$ cat src/rtl/fetch_stage_pkg.sv
`default_nettype none
// ============================================================================
// Module   : fetch_stage_pkg
// Purpose  : Shared pipeline types and constants for the fetch stage.
// Revision : 1.0 - initial release
// ============================================================================
package fetch_stage_pkg;

    localparam int XLEN = 32;
    localparam logic [XLEN-1:0] INSTR_NOP = 32'h0000_0000;

    typedef enum logic [1:0] {
        RUN  = 2'd0,
        WAIT = 2'd1,
        KILL = 2'd2
    } fetch_state_e;

    typedef struct packed {
        logic [XLEN-1:0] pc;
        logic [XLEN-1:0] instr;
    } fetch_entry_t;

endpackage
`default_nettype wire

$ cat src/rtl/fetch_stage_if_id_reg.sv
`default_nettype none
// ============================================================================
// Module   : if_id_reg
// Purpose  : IF/ID pipeline register with load / hold / clear controls.
// Revision : 1.0 - initial release
// ============================================================================
module if_id_reg
    import fetch_stage_pkg::*;
(
    input  logic            clk,
    input  logic            rst_n,
    input  logic            i_load,
    input  logic            i_clear,
    input  logic [XLEN-1:0] i_pc,
    input  logic [XLEN-1:0] i_pc4,
    input  logic [XLEN-1:0] i_instr,
    output logic            o_valid,
    output logic [XLEN-1:0] o_pc,
    output logic [XLEN-1:0] o_pc4,
    output logic [XLEN-1:0] o_instr
);

    logic            r_valid;
    logic [XLEN-1:0] r_pc;
    logic [XLEN-1:0] r_pc4;
    logic [XLEN-1:0] r_instr;

    // Clear only drops valid; payload fields keep their last value.
    always_ff @(posedge clk) begin
        if (!rst_n) begin
            r_valid <= 1'b0;
            r_pc    <= '0;
            r_pc4   <= '0;
            r_instr <= INSTR_NOP;
        end else if (i_clear) begin
            r_valid <= 1'b0;
        end else if (i_load) begin
            r_valid <= 1'b1;
            r_pc    <= i_pc;
            r_pc4   <= i_pc4;
            r_instr <= i_instr;
        end
    end

    assign o_valid = r_valid;
    assign o_pc    = r_pc;
    assign o_pc4   = r_pc4;
    assign o_instr = r_instr;

endmodule
`default_nettype wire

$ cat src/rtl/fetch_stage.sv
`default_nettype none
// ============================================================================
// Module   : fetch_stage
// Purpose  : Instruction fetch: PC, fetch FSM, stall skid buffer, IF/ID.
//            Optional perf counters enabled by macro FETCH_PERF_CNT_EN.
// Revision : 1.0 - initial release
// ============================================================================
module fetch_stage
    import fetch_stage_pkg::*;
#(
    parameter logic [31:0] RESET_PC = 32'h0000_0000
) (
    input  logic            clk,
    input  logic            rst_n,
    input  logic            stall,
    input  logic            flush,
    input  logic [XLEN-1:0] redirect_pc,
    output logic            imem_req,
    output logic [XLEN-1:0] imem_addr,
    input  logic            imem_ready,
    input  logic [XLEN-1:0] imem_rdata,
    output logic            id_valid,
    output logic [XLEN-1:0] id_pc,
    output logic [XLEN-1:0] id_pc4,
    output logic [XLEN-1:0] id_instr
`ifdef FETCH_PERF_CNT_EN
    ,
    output logic [XLEN-1:0] perf_stall_cnt,
    output logic [XLEN-1:0] perf_flush_cnt,
    output logic [XLEN-1:0] perf_bubble_cnt
`endif
);

    fetch_state_e    r_state;
    logic [XLEN-1:0] r_pc;
    logic [XLEN-1:0] r_kill_addr;
    logic            r_skid_valid;
    fetch_entry_t    r_skid;

    logic            w_req;
    logic            w_accept;
    logic            w_load;
    logic            w_bubble;
    logic [XLEN-1:0] w_pc4;
    logic [XLEN-1:0] w_redirect;
    logic [XLEN-1:0] w_d_pc;
    logic [XLEN-1:0] w_d_instr;

    // A full skid can only exist in RUN, so it only throttles RUN requests.
    assign w_req      = rst_n && ((r_state != RUN) || !r_skid_valid);
    assign w_accept   = w_req && imem_ready && (r_state != KILL);
    assign w_pc4      = r_pc + XLEN'(4);
    assign w_redirect = redirect_pc & ~XLEN'(3);

    assign imem_req  = w_req;
    assign imem_addr = (r_state == KILL) ? r_kill_addr : r_pc;

    assign w_load    = !flush && !stall && (r_skid_valid || w_accept);
    assign w_bubble  = !flush && !stall && !r_skid_valid && !w_accept;
    assign w_d_pc    = r_skid_valid ? r_skid.pc    : r_pc;
    assign w_d_instr = r_skid_valid ? r_skid.instr : imem_rdata;

    always_ff @(posedge clk) begin
        if (!rst_n) begin
            r_state      <= RUN;
            r_pc         <= RESET_PC;
            r_kill_addr  <= '0;
            r_skid_valid <= 1'b0;
            r_skid       <= '0;
        end else begin
            case (r_state)
                RUN: begin
                    if (w_req && !imem_ready) begin
                        r_state <= flush ? KILL : WAIT;
                        if (flush) r_kill_addr <= r_pc;
                    end
                end
                WAIT: begin
                    if (imem_ready) begin
                        r_state <= RUN;
                    end else if (flush) begin
                        r_state     <= KILL;
                        r_kill_addr <= r_pc;
                    end
                end
                KILL: begin
                    if (imem_ready) r_state <= RUN;
                end
                default: r_state <= RUN;
            endcase

            if (flush) begin
                r_pc <= w_redirect;
            end else if (w_accept) begin
                r_pc <= w_pc4;
            end

            if (flush) begin
                r_skid_valid <= 1'b0;
            end else if (r_skid_valid && !stall) begin
                r_skid_valid <= 1'b0;
            end else if (w_accept && stall) begin
                r_skid_valid <= 1'b1;
                r_skid       <= '{pc: r_pc, instr: imem_rdata};
            end
        end
    end

    if_id_reg u_if_id_reg (
        .clk     (clk),
        .rst_n   (rst_n),
        .i_load  (w_load),
        .i_clear (flush || w_bubble),
        .i_pc    (w_d_pc),
        .i_pc4   (w_d_pc + XLEN'(4)),
        .i_instr (w_d_instr),
        .o_valid (id_valid),
        .o_pc    (id_pc),
        .o_pc4   (id_pc4),
        .o_instr (id_instr)
    );

`ifdef FETCH_PERF_CNT_EN
    logic [XLEN-1:0] r_stall_cnt;
    logic [XLEN-1:0] r_flush_cnt;
    logic [XLEN-1:0] r_bubble_cnt;

    // Saturating event counters.
    always_ff @(posedge clk) begin
        if (!rst_n) begin
            r_stall_cnt  <= '0;
            r_flush_cnt  <= '0;
            r_bubble_cnt <= '0;
        end else begin
            if (stall && (r_stall_cnt != '1))     r_stall_cnt  <= r_stall_cnt + XLEN'(1);
            if (flush && (r_flush_cnt != '1))     r_flush_cnt  <= r_flush_cnt + XLEN'(1);
            if (w_bubble && (r_bubble_cnt != '1)) r_bubble_cnt <= r_bubble_cnt + XLEN'(1);
        end
    end

    assign perf_stall_cnt  = r_stall_cnt;
    assign perf_flush_cnt  = r_flush_cnt;
    assign perf_bubble_cnt = r_bubble_cnt;
`else
    // Counters not built.
`endif

endmodule
`default_nettype wire

$ cat config.mk
export PLATFORM = asap7
export DESIGN_NAME = fetch_stage
export DESIGN_NICKNAME = d
export VERILOG_FILES = /design/src/rtl/fetch_stage_pkg.sv /design/src/rtl/fetch_stage_if_id_reg.sv /design/src/rtl/fetch_stage.sv
export SDC_FILE = /design/constraint.sdc
export NUM_CORES = 1
export LEC_CHECK = 0
export BUFFER_PORTS_ARGS = -buffer_cell BUFx2_ASAP7_75t_R
export CORE_MARGIN = 2
export CORE_UTILIZATION = 50
export CORNER = TC
export DETAILED_ROUTE_END_ITERATION = 8
export HOLD_SLACK_MARGIN = 8.0
export PLACE_DENSITY = 0.73
export SYNTH_ARGS = -nofsm -noshare
export SYNTH_HDL_FRONTEND = slang
export SYNTH_HIERARCHICAL = 1
export SYNTH_MINIMUM_KEEP_SIZE = 0
export SYNTH_SLANG_ARGS = --single-unit
export TNS_END_PERCENT = 100
$ cat constraint.sdc
# times in ps, capacitances in fF
create_clock -name clk -period 590 [get_ports clk]
set_input_delay 147.5 -clock clk [delete_from_list [all_inputs] [get_ports clk]]
set_output_delay 147.5 -clock clk [all_outputs]
set_load 0.5 [all_outputs]
# == Yosys cells after proc, flatten, opt, wreduce, memory -nomap -nowiden ==
# Cells that the tools add are included.
# classes
addsub,2
bitwise_logic,4
mux,15
n_eq_ne,7
n_reduce_logical,29
# ops
op,n
32-bit two-way mux,8
32-bit by 3-bit adder with 32-bit output (second input constant),2
32-bit one-hot mux with 2 select lines,1
1-bit logical AND,10
2-bit two-way mux,5
3-bit AND reduction,3
2-bit != test (second input constant),4
2-bit one-hot mux with 3 select lines,1
2-bit nonzero test,3
1-bit logical NOT,5
1-bit NOT,4
2-bit OR reduction,2
1-bit logical OR,3
3-bit != test (second input constant),1
3-bit OR reduction,1
2-bit by 1-bit equality test with 1-bit output (second input constant),1
2-bit equality test (second input constant),1
2-bit logical NOT,1
2-bit AND reduction,1
# word_totals
out_inout_bits,130
input_bits,69
elab_cells,68
register_bits,228

# == Depth between registers and ports, before layout ==
# Gate-level depths: netlist of run 1.
# logic_depth
ltp_word,10
depth_mapped,13
depth_no_buf,10

# == Cells and area by module ==
# The synthesis of run 1 kept the hierarchy.
# modules_own_cells
mod,cells_each,instances,seq_area_each_um2,area_each_um2
fetch_stage,879,1,36.450,107.425
if_id_reg,431,1,28.285,56.395

# == Worst setup path before layout of run 1 ==
# OpenSTA, ideal clock, no wires.
# synth_path
kind,input -> register
from,in rst_n
to,reg u_if_id_reg.r_pc[12] (netlist: u_if_id_reg/o_pc[12])
path_buffers,5
t_required_ps,583.2
setup_ps,6.8
t_arrival_ps,454.6
setup_slack_ps,128.7
stages,12
cell_sequence,NAND2x1 > AO21x1 > BUFx2 > BUFx2 > BUFx2 > NAND2x1 > AND3x1 > INVx3 > BUFx6f > BUFx6f > OR3x1 > OA211x2
# synth_via
elab_cells_between_ends,10
classes_between,1 x bitwise; 9 x reduce/logical
# synth_rtl
item,line,source
"start, declared",fetch_stage.sv:14,"input logic rst_n,"
1-bit logical AND,fetch_stage.sv:50,assign w_req = rst_n && ((r_state != RUN) || !r_skid_valid);
1-bit logical AND (2 in a row),fetch_stage.sv:51,assign w_accept = w_req && imem_ready && (r_state != KILL);
1-bit logical OR,fetch_stage.sv:58,assign w_load = !flush && !stall && (r_skid_valid || w_accept);
1-bit logical AND,fetch_stage.sv:58,
net w_load,fetch_stage.sv:42,logic w_load;
2-bit AND reduction (no line),--,
"end signal, assigned",fetch_stage_if_id_reg.sv:39,r_pc <= i_pc;
"end, declared",fetch_stage_if_id_reg.sv:24,logic [XLEN-1:0] r_pc;
# The timed path passes the listed nets, and every way through them passes these cells.
# A chain may end at the register's enable or synchronous reset.

# == Worst setup path in the final report of run 1 ==
# layout_path
from,reg r_state[1]
to,out imem_addr[17]
# layout_via
elab_chain_cells,2
# layout_rtl
item,line,source
"start, declared",fetch_stage.sv:34,fetch_state_e r_state;
"start signal, assigned",fetch_stage.sv:74,r_state <= flush ? KILL : WAIT;
2-bit equality test,fetch_stage.sv:56,assign imem_addr = (r_state == KILL) ? r_kill_addr : r_pc;
32-bit two-way mux,fetch_stage.sv:56,
"end, declared",fetch_stage.sv:19,"output logic [XLEN-1:0] imem_addr,"
# Every way passes these cells.

==> results of run 1 <==
worst max-delay path, stage by stage (launching register included):
cell	delay, ps
DFFHQNx1	66
INVx1	20
AND2x2	84
BUFx6f	54
NAND2x1	14
OA21x2	20
BUFx2	20
cell usage after synthesis, drive strengths merged:
| library cell | count |
|---|---|
| DFFHQN | 222 |
| OA211 | 193 |
| NAND2 | 171 |
| INV | 160 |
| OR3 | 119 |
| BUF | 112 |
| OA21 | 86 |
| AND2 | 64 |
| AO21 | 46 |
| XNOR2 | 42 |
| AND3 | 22 |
| OR4 | 21 |
| OR2 | 12 |
| NOR2 | 11 |
| OAI21 | 7 |
| OR5 | 6 |
| AND4 | 4 |
| XOR2 | 4 |
| AO221 | 2 |
| AOI21 | 2 |
| AND5 | 1 |
| NAND3 | 1 |
| NOR3 | 1 |
| TIELO | 1 |
metal layers:
metal  routed length [um]  GRT usage (%)
M2                   1512          21.68
M3                   1550          15.30
M4                    450          3.523
M5                    189          2.758
M6                      0              0
M7                      0              0
worst max-delay path by stage:
stage / slack [ps] / end / depth (start not counted)
2_1_floorplan: 129 / u_if_id_reg/o_pc[12] / 12
3_3_place_gp: 86 / u_if_id_reg/o_pc4[26] / 10
3_5_place_dp: 83 / u_if_id_reg/o_pc4[26] / 10
4_1_cts: 48 / imem_req / 5
5_1_grt: 27 / imem_addr[17] / 6
6_report: 45 / imem_addr[17] / 6
report_power, final:
part / internal, uW / switching, uW
registers: 468 / 12.9
clock network: 206 / 159
logic: 66.3 / 61.3
total: 740 / 233
layout make-up:
type                    count  share of cell area, %
multi-input cells         815                  45.65
clock buffers              46                  3.675
inverters                 160                  3.916
tie cells                   6                 0.1447
repair buffers            209                  8.796
flip-flops and latches    222                  35.70
well taps                 132                  2.123
cell usage in the layout, fill, tap and decap left out, drive strengths merged, types with 7 or more instances in the layout:
| cell | netlist | final |
|---|---|---|
| OA21 | 86 | 86 |
| NOR2 | 11 | 11 |
| AO21 | 46 | 46 |
| BUF | 112 | 255 |
| INV | 160 | 160 |
| OR4 | 21 | 21 |
| NAND2 | 171 | 171 |
| DFFHQN | 222 | 222 |
| OAI21 | 7 | 7 |
| XNOR2 | 42 | 42 |
| OR3 | 119 | 119 |
| AND3 | 22 | 22 |
| OR2 | 12 | 12 |
| OA211 | 193 | 193 |
| AND2 | 64 | 64 |
state kept, by name (all words and copies together), names as in the netlist:
| signal | count |
|---|---|
| r_kill_addr | 30 |
| r_pc | 30 |
| r_skid | 62 |
| r_skid_valid | 1 |
| r_state | 2 |
| u_if_id_reg/o_instr | 32 |
| u_if_id_reg/o_pc | 32 |
| u_if_id_reg/o_pc4 | 32 |
| u_if_id_reg/o_valid | 1 |
cell families after synthesis:
family | after synthesis | synth area share (%)
buffers and inverters | 272 | 9.932
AOI/OAI and AO/OA | 336 | 22.37
and+or+nand+nor | 433 | 23.59
xor gates and xnor gates | 46 | 4.557
DFF | 222 | 39.52
other | 1 | 0.02670
through the flow:
step | power [uW] | instances
global placement | 621.7 | 1544
detailed placement | 622.6 | 1544
floorplan | 596.2 | 1315
CTS | 976.8 | 1590
finish | 973.5 | 1590
global route | 1001 | 1590
==> impl_results.md, run 1 <==
* Status: complete, no violations
* Critical Path End Type: primary output
* First-pass DRT Iterations at 4
* DP HPWL at 2.566 mm
* Peak fanout along the critical path at 35
* Layout Skew at 10.40 ps
* Die Wd at 22.10 um
* Number of synthesized register bits at 222
* Die height at 22.10 um
* Crit Path Class: reg2out
* Vias per cell at 7.502
* Worst Hold Class: in2reg
* Pre-CTS setup slack at 83.04 ps
* Synth area leaders: DFFHQNx1 40%, OA211x2 14%, NAND2x1 9.1%, OR3x1 6.2%, OA21x2 5.4%
* WHS at 69.83 ps
* Worst Tran Pin Value at 239.6 ps
* Pwr Density at 5368 nW/um2
* Rows at 66
* Drt drc at 0
* Worst r2r src: r_skid_valid
* ANT cells at 0
* Max-cap viol count at 0
* H-tree lvl count at 1
* Final Setup Violations at 0
* GRT Total Usage at 8.788%
* Routed wire per std cell at 2.329 um
* Post-route cell area at 181.3 um2
* Setup slack, reg-to-reg at 74 ps
* IO buf count at 194
* Worst EP arrival at 398 ps
* Initial DRC Count at 337
* GPL Wtd Cong at 0.5551
* Register area at 64.74 um2
* Final WL at 3.703 mm
* # fillers at 1778
* Die area at 488.4 um2
* Inserted Clock Buffers at 28
* Final ANT Viol Nets at 0
* Warnings, synthesis at 33
* Critical R2R Capture: u_if_id_reg/o_pc4[26]
* Sequential share of the synthesized area at 39.52%
* Num Clock Sinks at 222
* Fraction of final layout cells sized beyond drive strength 1 at 45.06%
* First-pass GRT wire length at 5.625 mm
* Gr ovfl total at 0
* Total core area at 321.4 um2
* Fin crit share at 92.38%
* Final max-slew violation count at 0
* Worst Min Path Start: stall
* Slew HR at 25.12%
* Mapped Avg Cell Area at 0.1251 um2
* Number of global-route vias before repair at 10370
* Final core utilization at 56.42%
* Hold Vio Cnt, Final at 0
* Crit path required time at 443 ps
* Yosys cell types at 32
* Crit start category: flip-flop
* CP startpoint: r_state[1]
* Leak at 0.1766 uW
* Later-pin clock latency in the skew report at 102 ps
* Worst hold path endpoint: r_skid_valid
* CTS tree: built
* Routed via count at 11930
* Peak supply drop at 0.001378 V
* Post-CTS setup buffers at 0
* Top cell type's share of synthesized area at 39.52%
* Netlist Area Pre-Place at 163.8 um2
* Max Clk Rate at 1835 MHz
* Area of the multi-input gates at 82.77 um2
* Clock Pin Slew Worst Setup and Hold Paths at 16 ps
* Initial core utilization at 50.97%
* Io pins at 199
* Clock root buffer: BUFx4
* Clock Path Buffers at 3
* Hold buffer count at cts at 0
* Sum Neg Setup Slack at 0 ps
* Final WS setup at 44.97 ps
* Hold depth at 2
* RSZ-0062 raised after global routing: no
* Reg2Reg Depth at 10
* Minimum clock period at 545.0 ps
* Synth-to-layout area growth at 10.69%
* Largest area contributor in the netlist: DFFHQNx1
* Maximum number of pins on one net before global-route repair at 192
* Post-synthesis instance total at 1310
* PostCTS Resize Cnt at 0
* Nets at 1511
* Placed cell area at 174.7 um2
No activity file was read; power rests on OpenSTA's default activity.
==> run 2, diff against run 1 <==
- CORE_UTILIZATION: 50 -> 45
- PLACE_DENSITY: 0.73 -> 0.67
==> run 2 against run 1 <==
  * Power increased by 0.21%
  * Critical path type unchanged
  * Setup slack got worse by 21 ps
  * Global-route usage decreased by 0.47 points
  * Clock power about the same
  * Critical path depth decreased by 1
  * Final area about the same
  * Non-clock buffer count decreased by 2
  * Count of clock-buffer cells in the layout decreased by 1
  * Register-to-register slack improved by 18 ps
  * Core utilization decreased by 6.0 points
==> impl_results.md, run 2 (synthesized netlist as in run 1, its figures left out) <==
* Final Setup Violations at 0 (unchanged)
* Fraction of final layout cells sized beyond drive strength 1 at 45.02% (was 45.06%)
* Final ANT Viol Nets at 0 (unchanged)
* DR WL M4 at 412 um (was 450 um)
* Leak at 0.1760 uW (was 0.1766 uW)
* Final WL at 3.824 mm (was 3.703 mm)
* Hold Vio Cnt, Final at 0 (unchanged)
* Status: complete, no violations (unchanged)
* PostCTS Resize Cnt at 1 (was 0)
* Maximum number of pins on one net before global-route repair at 224 (was 192)
* H-tree lvl count at 1 (unchanged)
* Post-CTS setup buffers at 0 (unchanged)
* Total core area at 359.3 um2 (was 321.4 um2)
* Inserted Clock Buffers at 28 (unchanged)
* Minimum clock period at 565.9 ps (was 545.0 ps)
* First-pass DRT Iterations at 4 (unchanged)
* Later-pin clock latency in the skew report at 102 ps (about the same)
* Initial DRC Count at 326 (was 337)
* Die height at 23.08 um (was 22.10 um)
* Routed wire per std cell at 2.397 um (was 2.329 um)
* Crit Path Class: reg2out (unchanged)
* Fin crit share at 95.91% (was 92.38%)
* Crit path required time at 443 ps (about the same)
* Vias per cell at 7.438 (was 7.502)
* GPL Wtd Cong at 0.5625 (was 0.5551)
* Commonest cells after routing, fill and taps aside: 221 x DFFHQNx1, 200 x BUFx2, 193 x OA211x2 (was 222 x DFFHQNx1, 201 x BUFx2, 193 x OA211x2)
* Final max-slew violation count at 0 (unchanged)
* Initial core utilization at 45.60% (was 50.97%)
* Die area at 532.7 um2 (was 488.4 um2)
* RSZ-0062 raised after global routing: no (unchanged)
* WHS at 65.82 ps (was 69.83 ps)
* Final WS setup at 24.12 ps (was 44.97 ps)
* Die Wd at 23.08 um (was 22.10 um)
* Commonest non-fill, non-tap cell in the layout: DFFHQNx1 (unchanged)
* Max-cap viol count at 0 (unchanged)
* Routed via count at 11860 (was 11930)
* Pwr Density at 5380 nW/um2 (was 5368 nW/um2)
* Max Clk Rate at 1767 MHz (was 1835 MHz)
* GRT Total Usage at 8.313% (was 8.788%)
* Layout Skew at 8.861 ps (was 10.40 ps)
* Largest register FFs at 62 (unchanged)
* Sum Neg Setup Slack at 0 ps (unchanged)
* Peak fanout along the critical path at 45 (was 35)
* Largest Register: r_skid (unchanged)
* ANT cells at 0 (unchanged)
* Crit start category: flip-flop (unchanged)
* IO buf count at 194 (unchanged)
* CTS tree: built (unchanged)
* Gr ovfl total at 0 (unchanged)
* Slew HR at 3.883% (was 25.12%)
* M2 wire length at 1.567 mm (was 1.512 mm)
* Clock root buffer: BUFx4 (unchanged)
* Critical Path End Type: primary output (unchanged)
* Clock Pin Slew Worst Setup and Hold Paths at 16 ps (about the same)
* First-pass GRT wire length at 5.788 mm (was 5.625 mm)
* Routed wl M3 at 1.631 mm (was 1.550 mm)
* Synth-to-layout area growth at 10.67% (was 10.69%)
* Peak supply drop at 0.001467 V (was 0.001378 V)
* Worst EP arrival at 418 ps (was 398 ps)
* Pre-CTS setup slack at 64.34 ps (was 83.04 ps)
* Clock Path Buffers at 3 (unchanged)
* Nets at 1509 (was 1511)
* Number of global-route vias before repair at 10370 (about the same)
* Hold buffer count at cts at 0 (unchanged)
* Drt drc at 0 (unchanged)
* Worst Tran Pin Value at 307.6 ps (was 239.6 ps)
* Num Clock Sinks at 222 (unchanged)
* Rows at 70 (was 66)
* Worst Hold Class: in2reg (unchanged)
* DP HPWL at 2.638 mm (was 2.566 mm)
* Io pins at 199 (unchanged)
==> run 2: changes by cell type in the layout (fill, tap and decap cells not counted), sizes merged <==
cell,change
BUF,-3
==> run 2: layer usage <==
| layer | global-route usage [%] | part of all wire (%) |
|---|---|---|
| M2 | 20.13 | 41 |
| M3 | 14.64 | 43 |
| M4 | 3.136 | 11 |
| M5 | 3.009 | 5.5 |
| M6 | 0 | 0 |
| M7 | 0 | 0 |
==> run 2: worst paths after layout <==
check / from / to / depth (start not counted) / slack [ps]
max: r_skid_valid / imem_req / 5 / 24
min: stall / r_skid_valid / 2 / 66
max reg2reg: r_skid_valid / u_if_id_reg/o_pc4[26] / 10 / 91
min reg2reg: r_state[1] / r_state[0] / 1 / 66
==> run 2: worst max-delay path, stage by stage, from the launching register on <==
cell	delay, ps
DFFHQNx2	89
INVx3	42
BUFx3	59
NAND2x1	47
OA21x2	33
BUFx2	21
==> run 2: power by group <==
| group | total, uW | leakage, uW | internal [uW] | switching (uW) |
|---|---|---|---|---|
| combinational | 128 | 0.118 | 66.3 | 61.6 |
| clock | 366 | 0.00878 | 208 | 158 |
| sequential | 481 | 0.0491 | 468 | 12.9 |
| total | 975 | 0.176 | 743 | 233 |
==> run 2: cell type report <==
cell class / count / area (um2)
fill: 1923 / 177.9
tie: 6 / 0.2624
timing repair buffer: 207 / 15.66
tap: 140 / 4.082
clock buffer: 45 / 6.678
multi-input combinational: 815 / 82.77
inverter: 160 / 7.100
sequential: 222 / 64.75
==> run 2: per-stage QoR <==
step	cells	util (%)	total power, uW	instance area [um2]
2_1_floorplan	1315	-	596.2	164.0
3_3_place_gp	1550	48.60	622.3	174.6
3_5_place_dp	1550	48.60	623.1	174.6
4_1_cts	1595	50.47	980.6	181.3
5_1_grt	1595	50.47	1004	181.3
6_report	1595	50.47	975.5	181.3
